===== src/rtl/keypad_pkg.sv =====
// Shared types for the keypad scanner: debounce FSM states and frame result codes.
package keypad_pkg;

    typedef enum logic [1:0] {
        IDLE      = 2'd0,
        PRESS_CHK = 2'd1,
        HELD      = 2'd2,
        REL_CHK   = 2'd3
    } kp_state_e;

    typedef enum logic [1:0] {
        NONE   = 2'd0,
        SINGLE = 2'd1,
        MULTI  = 2'd2
    } frame_res_e;

endpackage


===== src/rtl/sync_2ff.sv =====
// Two-flop synchronizer for asynchronous level inputs.
module sync_2ff #(
    parameter int WIDTH = 1
) (
    input  logic             i_clk,
    input  logic             i_rst,
    input  logic [WIDTH-1:0] i_d,
    output logic [WIDTH-1:0] o_q
);

    logic [WIDTH-1:0] r_meta;
    logic [WIDTH-1:0] r_sync;

    always_ff @(posedge i_clk or posedge i_rst) begin
        if (i_rst) begin
            r_meta <= '0;
            r_sync <= '0;
        end else begin
            r_meta <= i_d;
            r_sync <= r_meta;
        end
    end

    assign o_q = r_sync;

endmodule


===== src/rtl/keypad_scanner_db.sv =====
// Matrix keypad scanner: one-hot row strobes, per-frame key census and
// frame-level press/release debounce with a stable accepted key code.
module keypad_scanner_db
    import keypad_pkg::*;
#(
    parameter int ROWS            = 4,
    parameter int COLS            = 4,
    parameter int SCAN_DIV        = 1000,
    parameter int DEBOUNCE_FRAMES = 3
) (
    input  logic                          clk,
    input  logic                          rst,
    input  logic [COLS-1:0]               col,
    output logic [ROWS-1:0]               row,
    output logic [ROWS+COLS-1:0]          key_code,
    output logic [$clog2(ROWS*COLS)-1:0]  key_index,
    output logic                          key_valid,
    output logic                          key_release,
    output logic                          key_held,
    output logic                          multi_key
);

    localparam int RW = $clog2(ROWS);
    localparam int CW = $clog2(COLS);
    localparam int IW = $clog2(ROWS*COLS);
    localparam int DW = $clog2(SCAN_DIV);
    localparam int NW = $clog2(DEBOUNCE_FRAMES+1);
    localparam logic [NW-1:0] DB_N = NW'(DEBOUNCE_FRAMES);

    logic [COLS-1:0] w_col;

    sync_2ff #(.WIDTH(COLS)) u_col_sync (
        .i_clk (clk),
        .i_rst (rst),
        .i_d   (col),
        .o_q   (w_col)
    );

    // ---------------- scan timing ----------------
    logic [DW-1:0]   r_div;
    logic [RW-1:0]   r_row_idx;
    logic [ROWS-1:0] r_row;
    logic            w_sample;
    logic            w_frame_end;

    assign w_sample    = (r_div == DW'(SCAN_DIV-1));
    assign w_frame_end = w_sample && (r_row_idx == RW'(ROWS-1));

    always_ff @(posedge clk or posedge rst) begin
        if (rst) begin
            r_div     <= '0;
            r_row_idx <= '0;
            r_row     <= ROWS'(1);
        end else if (w_sample) begin
            r_div     <= '0;
            r_row_idx <= (r_row_idx == RW'(ROWS-1)) ? '0 : r_row_idx + RW'(1);
            r_row     <= {r_row[ROWS-2:0], r_row[ROWS-1]};
        end else begin
            r_div <= r_div + DW'(1);
        end
    end

    assign row = r_row;

    // ---------------- frame accumulation ----------------
    logic [1:0]    r_acc_cnt;
    logic [RW-1:0] r_acc_row;
    logic [CW-1:0] r_acc_col;
    logic [1:0]    w_row_cnt;
    logic [CW-1:0] w_row_first;
    logic [2:0]    w_sum;
    logic [1:0]    w_tot;
    logic [RW-1:0] w_f_row;
    logic [CW-1:0] w_f_col;
    frame_res_e    w_res;

    always_comb begin
        w_row_cnt   = '0;
        w_row_first = '0;
        // descending scan so the lowest pressed column wins
        for (int c = COLS-1; c >= 0; c--)
            if (w_col[c]) w_row_first = CW'(c);
        for (int c = 0; c < COLS; c++)
            if (w_col[c] && (w_row_cnt != 2'd2)) w_row_cnt = w_row_cnt + 2'd1;
        w_sum = {1'b0, r_acc_cnt} + {1'b0, w_row_cnt};
        w_tot = (w_sum >= 3'd2) ? 2'd2 : w_sum[1:0];
        if (r_acc_cnt == 2'd0) begin
            w_f_row = r_row_idx;
            w_f_col = w_row_first;
        end else begin
            w_f_row = r_acc_row;
            w_f_col = r_acc_col;
        end
        case (w_tot)
            2'd0:    w_res = NONE;
            2'd1:    w_res = SINGLE;
            default: w_res = MULTI;
        endcase
    end

    always_ff @(posedge clk or posedge rst) begin
        if (rst) begin
            r_acc_cnt <= '0;
            r_acc_row <= '0;
            r_acc_col <= '0;
        end else if (w_frame_end) begin
            r_acc_cnt <= '0;
            r_acc_row <= '0;
            r_acc_col <= '0;
        end else if (w_sample) begin
            r_acc_cnt <= w_tot;
            r_acc_row <= w_f_row;
            r_acc_col <= w_f_col;
        end
    end

    // ---------------- debounce FSM ----------------
    kp_state_e     r_state, w_state_nx;
    logic [NW-1:0] r_cnt, w_cnt_nx, w_cnt_inc;
    logic [RW-1:0] r_cand_row, w_cand_row_nx;
    logic [CW-1:0] r_cand_col, w_cand_col_nx;
    logic          w_same;
    logic          w_accept;
    logic          w_release;

    always_ff @(posedge clk or posedge rst) begin
        if (rst) begin
            r_state    <= IDLE;
            r_cnt      <= '0;
            r_cand_row <= '0;
            r_cand_col <= '0;
        end else begin
            r_state    <= w_state_nx;
            r_cnt      <= w_cnt_nx;
            r_cand_row <= w_cand_row_nx;
            r_cand_col <= w_cand_col_nx;
        end
    end

    assign w_cnt_inc = r_cnt + NW'(1);
    assign w_same    = (w_res == SINGLE) && (w_f_row == r_cand_row) && (w_f_col == r_cand_col);

    always_comb begin
        w_state_nx    = r_state;
        w_cnt_nx      = r_cnt;
        w_cand_row_nx = r_cand_row;
        w_cand_col_nx = r_cand_col;
        if (w_frame_end) begin
            case (r_state)
                IDLE: if (w_res == SINGLE) begin
                    w_cand_row_nx = w_f_row;
                    w_cand_col_nx = w_f_col;
                    w_cnt_nx      = NW'(1);
                    w_state_nx    = (DB_N == NW'(1)) ? HELD : PRESS_CHK;
                end
                PRESS_CHK: if (w_same) begin
                    w_cnt_nx = w_cnt_inc;
                    if (w_cnt_inc == DB_N) w_state_nx = HELD;
                end else if (w_res == SINGLE) begin
                    w_cand_row_nx = w_f_row;
                    w_cand_col_nx = w_f_col;
                    w_cnt_nx      = NW'(1);
                end else begin
                    w_cnt_nx   = '0;
                    w_state_nx = IDLE;
                end
                HELD: if (w_res == NONE) begin
                    w_cnt_nx   = NW'(1);
                    w_state_nx = (DB_N == NW'(1)) ? IDLE : REL_CHK;
                end
                REL_CHK: if (w_res == NONE) begin
                    w_cnt_nx = w_cnt_inc;
                    if (w_cnt_inc == DB_N) w_state_nx = IDLE;
                end else begin
                    w_state_nx = HELD;
                end
                default: w_state_nx = IDLE;
            endcase
        end
    end

    always_comb begin
        w_accept  = w_frame_end && (r_state == IDLE || r_state == PRESS_CHK) && (w_state_nx == HELD);
        w_release = w_frame_end && (r_state == HELD || r_state == REL_CHK) && (w_state_nx == IDLE);
    end

    // ---------------- registered outputs ----------------
    logic [ROWS+COLS-1:0] r_key_code, w_code_nx;
    logic [IW-1:0]        r_key_index;
    logic                 r_key_valid, r_key_release, r_key_held, r_multi;

    always_comb begin
        w_code_nx = '0;
        w_code_nx[ROWS+COLS-1-int'(w_f_row)] = 1'b1;
        w_code_nx[COLS-1-int'(w_f_col)]      = 1'b1;
    end

    always_ff @(posedge clk or posedge rst) begin
        if (rst) begin
            r_key_code    <= '0;
            r_key_index   <= '0;
            r_key_valid   <= 1'b0;
            r_key_release <= 1'b0;
            r_key_held    <= 1'b0;
            r_multi       <= 1'b0;
        end else begin
            r_key_valid   <= w_accept;
            r_key_release <= w_release;
            if (w_accept) begin
                r_key_code  <= w_code_nx;
                r_key_index <= IW'(int'(w_f_row) * COLS + int'(w_f_col));
                r_key_held  <= 1'b1;
            end else if (w_release) begin
                r_key_held  <= 1'b0;
            end
            if (w_frame_end) r_multi <= (w_res == MULTI);
        end
    end

    assign key_code    = r_key_code;
    assign key_index   = r_key_index;
    assign key_valid   = r_key_valid;
    assign key_release = r_key_release;
    assign key_held    = r_key_held;
    assign multi_key   = r_multi;

endmodule

===== config.mk =====
export PLATFORM = ihp-sg13g2
export DESIGN_NAME = keypad_scanner_db
export DESIGN_NICKNAME = d
export VERILOG_FILES = /design/src/rtl/keypad_pkg.sv /design/src/rtl/sync_2ff.sv /design/src/rtl/keypad_scanner_db.sv
export SDC_FILE = /design/constraint.sdc
export NUM_CORES = 1
export LEC_CHECK = 0
export BUFFER_PORTS_ARGS = -buffer_cell sg13g2_buf_1
export CELL_PAD_IN_SITES_DETAIL_PLACEMENT = 1
export CELL_PAD_IN_SITES_GLOBAL_PLACEMENT = 2
export CORE_MARGIN = 20
export CORE_UTILIZATION = 36
export DETAILED_ROUTE_END_ITERATION = 7
export GPL_ROUTABILITY_DRIVEN = 0
export PLACE_DENSITY = 0.73
export SYNTH_ARGS = -nofsm -noshare
export SYNTH_HDL_FRONTEND = slang
export SYNTH_SLANG_ARGS = --single-unit

===== constraint.sdc =====
create_clock -name clk -period 1.7 [get_ports clk]
set_input_delay 0.34 -clock clk [delete_from_list [all_inputs] [get_ports clk]]
set_output_delay 0.34 -clock clk [all_outputs]
set_load 0.1 [all_outputs]

==> out/metrics.cfg, run 1 <==
[status]
status=finished clean

[timing]
fin_setup_tns_ns=0
relSlewSlack=0.831
drv_fanout=0
hold_violations=0
final_max_slew_viol_count=0
rsz0062_at_grt=false
finalClockSkew_ns=0.0109
max_slew.worst_pin.slew_ns=0.424
setup_viol=0
period_share=0.920
fmax_mhz=639
period_needed_ns=1.56

[clocking]
cts_sinks=54
ctsHtreeMaxLevel=3
numCtsBuffers=9
clk_pin_slew_ns=0.05
cts-root-buf=buf_4
tritoncts=built
cts_max_path_buffers=2
cts_hold_buf=0
clk_latency_ns=0.24

[routing]
dr.pass1.iters=2
drtAntennaViolNets=0
totalWireLength_mm=7.75
route.detailed.drc=0
wl_per_cell_um=25.8
drt-vias-per-instance=6.04
vias=1813
drtIter0Drc=66

[worst_setup_path]
worstPathMaxFanout=4
end_kind=register
crit_buf_inv=1
crit_path_start_kind=register
critPathTopFamily=simple AND/OR/NAND/NOR gates
worstPathCellList=nand4_1 > nor4_2 > nand2_2 > or3_1 > nor4_2 > buf_1 > mux2_1
cpMaxStageDelayCell=nor4_2
crit_arrival_ns=1.69
slowest_delay_ns=0.24
required_ns=1.82
cpMostUsedCell=nor4_2
path_class=register to register

[placed_design]
io_buffers=25
dpl_cell_area_sq_mm=0.00489
dp_hpwl_mm=5.95
place_inst=288

[pwr]
sw_frac_of_total=0.139
internal_power_uw=1920
pwr-share-clk=0.209
power_frac_seq=0.766
p_sw_uw=310
p_comb_frac=0.025
leakagePower_uw=0.443
p_per_area_mw_per_mm2=442
irDropWorstVdd_v=0.00428

[yosys]
netlist_area_sq_mm=0.00454
ys_seq_elements=54
synthCells=242
syn_nets=248
yosysWarnings=1
ys_seq_area_frac=0.582
synth.avg_cell_area_sq_um=18.8
ys_types=27

[floorplan]
die_w_um=152
ioPinCount=26
die_h_um=152
start_util=0.371
design.die.area_sq_mm=0.0232
tap_cells=0
core_area_sq_mm=0.0123
rows=29

[final_layout]
final_common_cell=dfrbpq_1
multi_input_area_sq_mm=0.00177
layout_common_cells=54 x dfrbpq_1, 50 x buf_1, 26 x o21ai_1
stdcell_area_sq_mm=0.00505
n_fill_cell=856
drive_gt1_frac=0.0567
nets=306
fin_cells=300
n_antenna_cell=0
syn_to_final_growth_pct=11.2
final-seq-area_sq_mm=0.00265

[global_routing]
grt_max_degree=9
first_global_vias=2030
grt_first_pass_wirelength_mm=13.0
gr-total-overflow=0
grt_use_total=0.0493
grt_antenna_before_repair=0

[job]
cap_violations=0

[hold_path]
hold_path_class=input port to register

## routing by layer
layer / global-route usage / routed length, um
Metal4: 0 / 7
Metal3: 0.0748 / 3300
Metal5: 0 / 0
Metal2: 0.129 / 4450
## what timing repair did
| item | CTS | global route |
|---|---|---|
| setup buffers | 0 | 1 |
| endpoints found under the setup margin | 0 | 8 |
| resized for setup | 0 | 2 |
## area by class of cell
class	count	share of cell area
Multi-Input combinational cell	166	0.350
Inverter	16	0.0172
Clock inverter	2	0.00216
Sequential cell	54	0.524
Timing Repair Buffer	53	0.0812
Clock buffer	9	0.0259
## Yosys cell counts (all sizes together)
| library cell | n | area (sq um) |
|---|---|---|
| xnor2 | 8 | 116 |
| nand2b | 4 | 36.3 |
| nand4 | 7 | 76.2 |
| and2 | 4 | 36.3 |
| buf | 6 | 45.4 |
| nand2 | 17 | 127 |
| a21o | 2 | 25.4 |
| and4 | 2 | 29.0 |
| and3 | 1 | 12.7 |
| or2 | 3 | 27.2 |
| inv | 16 | 87.1 |
| nor4 | 3 | 54.4 |
| nand3 | 18 | 163 |
| nor2b | 6 | 54.4 |
| or4 | 3 | 43.5 |
| a21oi | 7 | 63.5 |
| xor2 | 6 | 87.1 |
| mux2 | 18 | 327 |
| nor3 | 6 | 54.4 |
| dfrbpq | 54 | 2650 |
| nor2 | 23 | 171 |
| or3 | 2 | 25.4 |
| o21ai | 26 | 236 |
## through the flow
stage                     hold slack, ns  setup WS (ns)  total power [uW]  utilization
after floorplan                    0.184          0.115              1770            -
after global placement             0.184          0.146              1790        0.399
after detailed placement           0.185         0.0892              1790        0.399
after CTS                          0.167         0.0616              2250        0.411
after global routing               0.144         0.0181              2300        0.412
final                              0.176          0.136              2230        0.412
## flip-flops by register name, summed over array words and instances (netlist names), 4 cells and up
| signal | flops |
|---|---|
| r_div | 10 |
| key_code | 8 |
| key_index | 4 |
| row | 4 |
| u_col_sync.o_q | 4 |
| u_col_sync.r_meta | 4 |
## power groups by stage
stage	registers, uW	clock network (uW)	logic, uW
global placement	1730	0	54.4
global route	1710	534	62.1
CTS	1710	486	55.6
floorplan	1730	0	33.0
detailed placement	1730	0	55.0
finish	1710	467	54.7
## kinds of logic (layout without fill, tap and decap cells)
| family | Yosys count | in the layout | share of synthesized area |
|---|---|---|---|
| mux | 18 | 18 | 0.0719 |
| flops | 54 | 54 | 0.582 |
| buf+inv | 22 | 80 | 0.0292 |
| simple gates | 99 | 99 | 0.200 |
| xor+xnor | 14 | 14 | 0.0447 |
| compound gates | 35 | 35 | 0.0715 |
## path summary, 6_finish.rpt
path | from | end | slack (ns) | depth (start not counted)
max in group asynchronous | rst | r_div[2]$_DFF_PP0_ | 0.87 | 4
hold / removal | col[0] | u_col_sync.r_meta[0]$_DFF_PP0_ | 0.18 | 1
setup / recovery | r_div[6]$_DFF_PP0_ | key_index[1]$_DFFE_PP0P_ | 0.14 | 7
hold reg to reg | u_col_sync.r_meta[1]$_DFF_PP0_ | u_col_sync.o_q[1]$_DFF_PP0_ | 0.20 | 0
min in group asynchronous | rst | r_acc_row[0]$_DFFE_PP0P_ | 0.40 | 2
setup reg to reg | r_div[6]$_DFF_PP0_ | key_index[1]$_DFFE_PP0P_ | 0.14 | 7
(Power assumes the default switching activity.)
==> run 2: changes to the inputs <==
--- a/config.mk
+++ b/config.mk
@@ -10,6 +10,7 @@
 export CELL_PAD_IN_SITES_GLOBAL_PLACEMENT = 2
 export CORE_MARGIN = 20
 export CORE_UTILIZATION = 36
+export CTS_BUF_LIST = sg13g2_buf_16
 export DETAILED_ROUTE_END_ITERATION = 7
 export GPL_ROUTABILITY_DRIVEN = 0
 export PLACE_DENSITY = 0.73
==> run 2 against run 1 <==
Against the previous run: clock skew decreased by 0.0063 ns; setup slack got worse by 0.011 ns; sequential power barely moved; count of clock-buffer cells in the layout unchanged; largest power group unchanged.
==> out/metrics.cfg, run 2 (same netlist as run 1, synthesis figures left out) <==
[status]
status=finished clean

[worst_setup_path]
end_kind=register
slowest_delay_ns=0.22
worstPathMaxFanout=8
worstPathCellList=nand3_1 > nor4_2 > nand2_2 > or3_1 > nor4_2 > buf_4 > mux2_1
r2r_start=r_div[0]$_DFF_PP0_
required_ns=1.75
cpMostUsedCell=nor4_2
cpMaxStageDelayCell=dfrbpq_1
crit_arrival_ns=1.62
crit_path_start_kind=register
path_class=register to register
worstRegToRegCells=7
setup.worst_path.start=r_div[0]$_DFF_PP0_

[final_layout]
syn_to_final_growth_pct=16.9
largest_register_ffs=10
drive_gt1_frac=0.0535
layout_common_cells=54 x dfrbpq_1, 49 x buf_1, 26 x o21ai_1
fin_cells=299
regMostFlops=r_div
n_fill_cell=829
nets=305
n_antenna_cell=0
final_common_cell=dfrbpq_1

[placed_design]
io_buffers=25
dp_hpwl_mm=5.95
place_ws_ns=0.0892
place_inst=288

[floorplan]
die_h_um=152
core_area_sq_mm=0.0123
rows=29
die_w_um=152
start_util=0.371
design.die.area_sq_mm=0.0232
ioPinCount=26
tap_cells=0

[routing]
drtIter0Drc=61
route.detailed.drc=0
wl_per_cell_um=25.7
drtAntennaViolNets=0
totalWireLength_mm=7.68
drt-vias-per-instance=6.03
dr.pass1.iters=4
vias=1803

[clocking]
tritoncts=built
cts_resized=0
clk_latency_ns=0.17
ctsHtreeMaxLevel=3
cts_max_path_buffers=2
cts_sinks=54
numCtsBuffers=9
cts-root-buf=buf_16
clk_pin_slew_ns=0.02

[timing]
max_slew.worst_pin.slew_ns=0.424
hold_violations=0
setup_viol=0
drv_fanout=0
period_needed_ns=1.58
fmax_mhz=635
finalClockSkew_ns=0.00461
rsz0062_at_grt=false
relSlewSlack=0.831
final_max_slew_viol_count=0
fin_setup_tns_ns=0
period_share=0.927
fin_ws_ns=0.125

[pwr]
p_per_area_mw_per_mm2=548
leakagePower_uw=0.436
fin_total_pwr_uw=2910
irDropWorstVdd_v=0.00567

[global_routing]
grt_max_degree=9
grt_first_pass_wirelength_mm=12.8
grt_use_total=0.0493
gr-total-overflow=0
grt_antenna_before_repair=0
first_global_vias=2018

[job]
cap_violations=0

[hold_path]
hold_depth=0
hold_path_class=register to register
hold_path.startpoint=u_col_sync.r_meta[1]$_DFF_PP0_

-- run 2: repair_timing --
action	in CTS	in global routing
hold buffers	0	0
setup endpoints to repair	0	8
setup buffers	0	0
-- run 2: where the power goes --
group	switching, uW	internal [uW]
logic	36.3	17.8
registers	4.84	1710
clock network	361	772
total	403	2510
-- run 2: through the flow --
step	util	area, sq um	hold slack, ns
CTS	0.433	5310	0.192
finish	0.433	5310	0.191
global route	0.433	5310	0.194
global placement	0.399	4890	0.184
floorplan	-	4540	0.184
detailed placement	0.399	4890	0.185
-- run 2: worst max-delay path, delay by kind of cell (launching register included) --
kind,cells,cell delay [ns]
muxes,1,0.17
buffers and inverters,1,0.20
and+or+nand+nor,5,0.87
DFF,1,0.22
-- run 2: worst paths after layout --
path | end | slack, ns
max | key_code[7]$_DFFE_PP0P_ | 0.12
max reg2reg | key_code[7]$_DFFE_PP0P_ | 0.12
min | u_col_sync.o_q[1]$_DFF_PP0_ | 0.19
min reg2reg | u_col_sync.o_q[1]$_DFF_PP0_ | 0.19
max in group asynchronous | r_div[2]$_DFF_PP0_ | 0.79
min in group asynchronous | r_acc_row[0]$_DFFE_PP0P_ | 0.48
-- run 2: routing by layer --
metal | GRT usage | vias to the layer above | wire length (um)
Metal5 | 0 | - | 0
Metal4 | 0 | 0 | 36
Metal3 | 0.0748 | 6 | 3270
Metal2 | 0.129 | 809 | 4370
Metal1 | - | 988 | -
-- run 2: area by class of cell --
class                      instances  area, sq um  share of cell area
multi-input combinational        166         1770               0.332
clock buffer                       9          408              0.0769
inverter                          16         87.1              0.0164
sequential                        54         2650               0.498
clock inverter                     2         10.9             0.00205
timing repair buffer              52          394              0.0741
==> run 3: changes to the inputs <==
--- a/config.mk
+++ b/config.mk
@@ -5,11 +5,12 @@
 export SDC_FILE = /design/constraint.sdc
 export NUM_CORES = 1
 export LEC_CHECK = 0
+export ABC_AREA = 1
 export BUFFER_PORTS_ARGS = -buffer_cell sg13g2_buf_1
 export CELL_PAD_IN_SITES_DETAIL_PLACEMENT = 1
 export CELL_PAD_IN_SITES_GLOBAL_PLACEMENT = 2
 export CORE_MARGIN = 20
-export CORE_UTILIZATION = 36
+export CORE_UTILIZATION = 34
 export CTS_BUF_LIST = sg13g2_buf_16
 export DETAILED_ROUTE_END_ITERATION = 7
 export GPL_ROUTABILITY_DRIVEN = 0
==> run 3 against run 2 <==
Against the previous run: die area up 6.1%; final cell count is 24% higher; flip-flop and latch count unchanged; synthesized area up 2.3%; fmax increased by 3.6%; sequential power about the same; largest power group unchanged.
==> out/metrics.cfg, run 3 <==
[yosys]
netlist_area_sq_mm=0.00465
syn_nets=316
yosys.area.top_type=dfrbpq_1
synthTopCellsByArea=dfrbpq_1 57%, nand2_1 15%, nand3_1 5.7%, inv_1 4.6%, nor2_1 4.5%
synth_most_common_cell=nand2_1
ys_seq_area_frac=0.569
synthCells=310
synth.avg_cell_area_sq_um=15.0
synthFlopType=dfrbpq_1
ys_types=22
yosysWarnings=1
synth_top_area_share=0.569
ys_seq_elements=54
synth_common_cells=98 x nand2_1, 54 x dfrbpq_1, 39 x inv_1

[floorplan]
ioPinCount=26
start_util=0.351
core_area_sq_mm=0.0132
rows=30
die_w_um=157
tap_cells=0
die_h_um=157
design.die.area_sq_mm=0.0246

[routing]
route.detailed.drc=0
drtAntennaViolNets=0
totalWireLength_mm=8.37
drtIter0Drc=58
drt-vias-per-instance=5.54
wl_per_cell_um=22.6
vias=2048
dr.pass1.iters=4

[timing]
fmax_mhz=658
hold_violations=0
fin_setup_tns_ns=0
finalClockSkew_ns=0.00430
period_needed_ns=1.52
period_share=0.894
relSlewSlack=0.829
rsz0062_at_grt=false
final_max_slew_viol_count=0
drv_fanout=0
max_slew.worst_pin.slew_ns=0.429
setup_viol=0
holdWs_ns=0.189

[final_layout]
n_antenna_cell=0
syn_to_final_growth_pct=17.1
layout_common_cells=98 x nand2_1, 54 x dfrbpq_1, 48 x buf_1
n_fill_cell=965
regMostFlops=r_div
final_common_cell=nand2_1
largest_register_ffs=10
nets=376
drive_gt1_frac=0.0649

[worst_setup_path]
crit_arrival_ns=1.56
cp-endpoint=key_code[4]$_DFFE_PP0P_
end_kind=register
r2r_slack_ns=0.18
worstRegToRegCells=13
crit_path_start_kind=register
setup.worst_path.start=r_acc_cnt[0]$_DFFE_PP0P_
r2r-end=key_code[4]$_DFFE_PP0P_
path_class=register to register
r2r_start=r_acc_cnt[0]$_DFFE_PP0P_
required_ns=1.74
worstPathMaxFanout=7

[status]
status=finished clean

[pwr]
fin_total_pwr_uw=2910
leakagePower_uw=0.473
p_per_area_mw_per_mm2=534
irDropWorstVdd_v=0.00561

[placed_design]
io_buffers=25
dp_hpwl_mm=6.68

[global_routing]
first_global_vias=2270
grt_use_total=0.0492
grt_antenna_before_repair=0
gr-total-overflow=0
grt_max_degree=9
grt_first_pass_wirelength_mm=13.9

[job]
cap_violations=0

[clocking]
clk_pin_slew_ns=0.02
numCtsBuffers=9
cts_max_path_buffers=2
cts-root-buf=buf_16
cts_sinks=54
clk_latency_ns=0.16
ctsHtreeMaxLevel=3
tritoncts=built
cts_hold_buf=0

[hold_path]
hold_path_class=register to register

-- run 3: cell count changes after synthesis, sizes merged, moves of 5 or more --
cell / delta
mux2: -18
xor2: -5
nand3: +11
inv: +24
nand2: +84
nor2: +10
o21ai: -5
-- run 3: routing by layer --
| metal | track usage | vias to the layer above | wire length (um) |
|---|---|---|---|
| Metal1 | - | 1148 | - |
| Metal2 | 0.124 | 900 | 4710 |
| Metal3 | 0.0780 | 0 | 3650 |
| Metal4 | 0 | 0 | 0 |
| Metal5 | 0 | - | 0 |
-- run 3: critical path, cell delays in order, from the launching register on --
cell	delay [ns]
dfrbpq_1	0.20
inv_1	0.09
nand2_2	0.11
nand2b_1	0.10
nand2_2	0.06
nand2_1	0.04
nand2_1	0.05
nor2_1	0.06
nand3_1	0.16
nor3_2	0.19
nand2_1	0.10
buf_1	0.14
nand2_1	0.05
nand2_1	0.05
-- run 3: worst min path at each step --
stage | startpoint | endpoint | slack, ns | cells past startpoint
floorplan | u_col_sync.r_meta[0]$_DFF_PP0_ | u_col_sync.o_q[0]$_DFF_PP0_ | 0.18 | 0
global placement | u_col_sync.r_meta[2]$_DFF_PP0_ | u_col_sync.o_q[2]$_DFF_PP0_ | 0.19 | 0
detailed placement | u_col_sync.r_meta[3]$_DFF_PP0_ | u_col_sync.o_q[3]$_DFF_PP0_ | 0.19 | 0
CTS | u_col_sync.r_meta[3]$_DFF_PP0_ | u_col_sync.o_q[3]$_DFF_PP0_ | 0.19 | 0
global route | u_col_sync.r_meta[3]$_DFF_PP0_ | u_col_sync.o_q[3]$_DFF_PP0_ | 0.19 | 0
finish | u_col_sync.r_meta[3]$_DFF_PP0_ | u_col_sync.o_q[3]$_DFF_PP0_ | 0.19 | 0
-- run 3: through the flow --
stage / cells / util / setup WS [ns] / area [sq um]
after floorplan: 310 / - / 0.206 / 4650
after global placement: 356 / 0.378 / 0.187 / 4990
after detailed placement: 356 / 0.378 / 0.127 / 4990
after CTS: 367 / 0.409 / 0.108 / 5410
after global routing: 370 / 0.412 / 0.00661 / 5450
final: 370 / 0.412 / 0.179 / 5450
-- run 3: cell families after synthesis --
kind of cell / after synthesis / synth area share
simple gates: 180 / 0.308
xor+xnor: 5 / 0.0156
flops: 54 / 0.569
buf+inv: 44 / 0.0543
compound gates: 27 / 0.0531
-- run 3: where the power goes --
part / switching, uW / internal, uW
Sequential: 1.99 / 1710
Combinational: 40.7 / 16.4
Clock: 360 / 773
Total: 403 / 2500
-- run 3: layout make-up --
class	instances	area, sq um	area share
inverter	40	220	0.0403
multi-input combinational	212	1760	0.324
clock inverter	2	10.9	0.00200
sequential	54	2650	0.486
clock buffer	9	408	0.0750
timing repair buffer	53	399	0.0733
-- run 3: timing repair --
item	CTS	global route
setup buffers	0	3
resized for setup	0	1
setup endpoints to repair	0	12
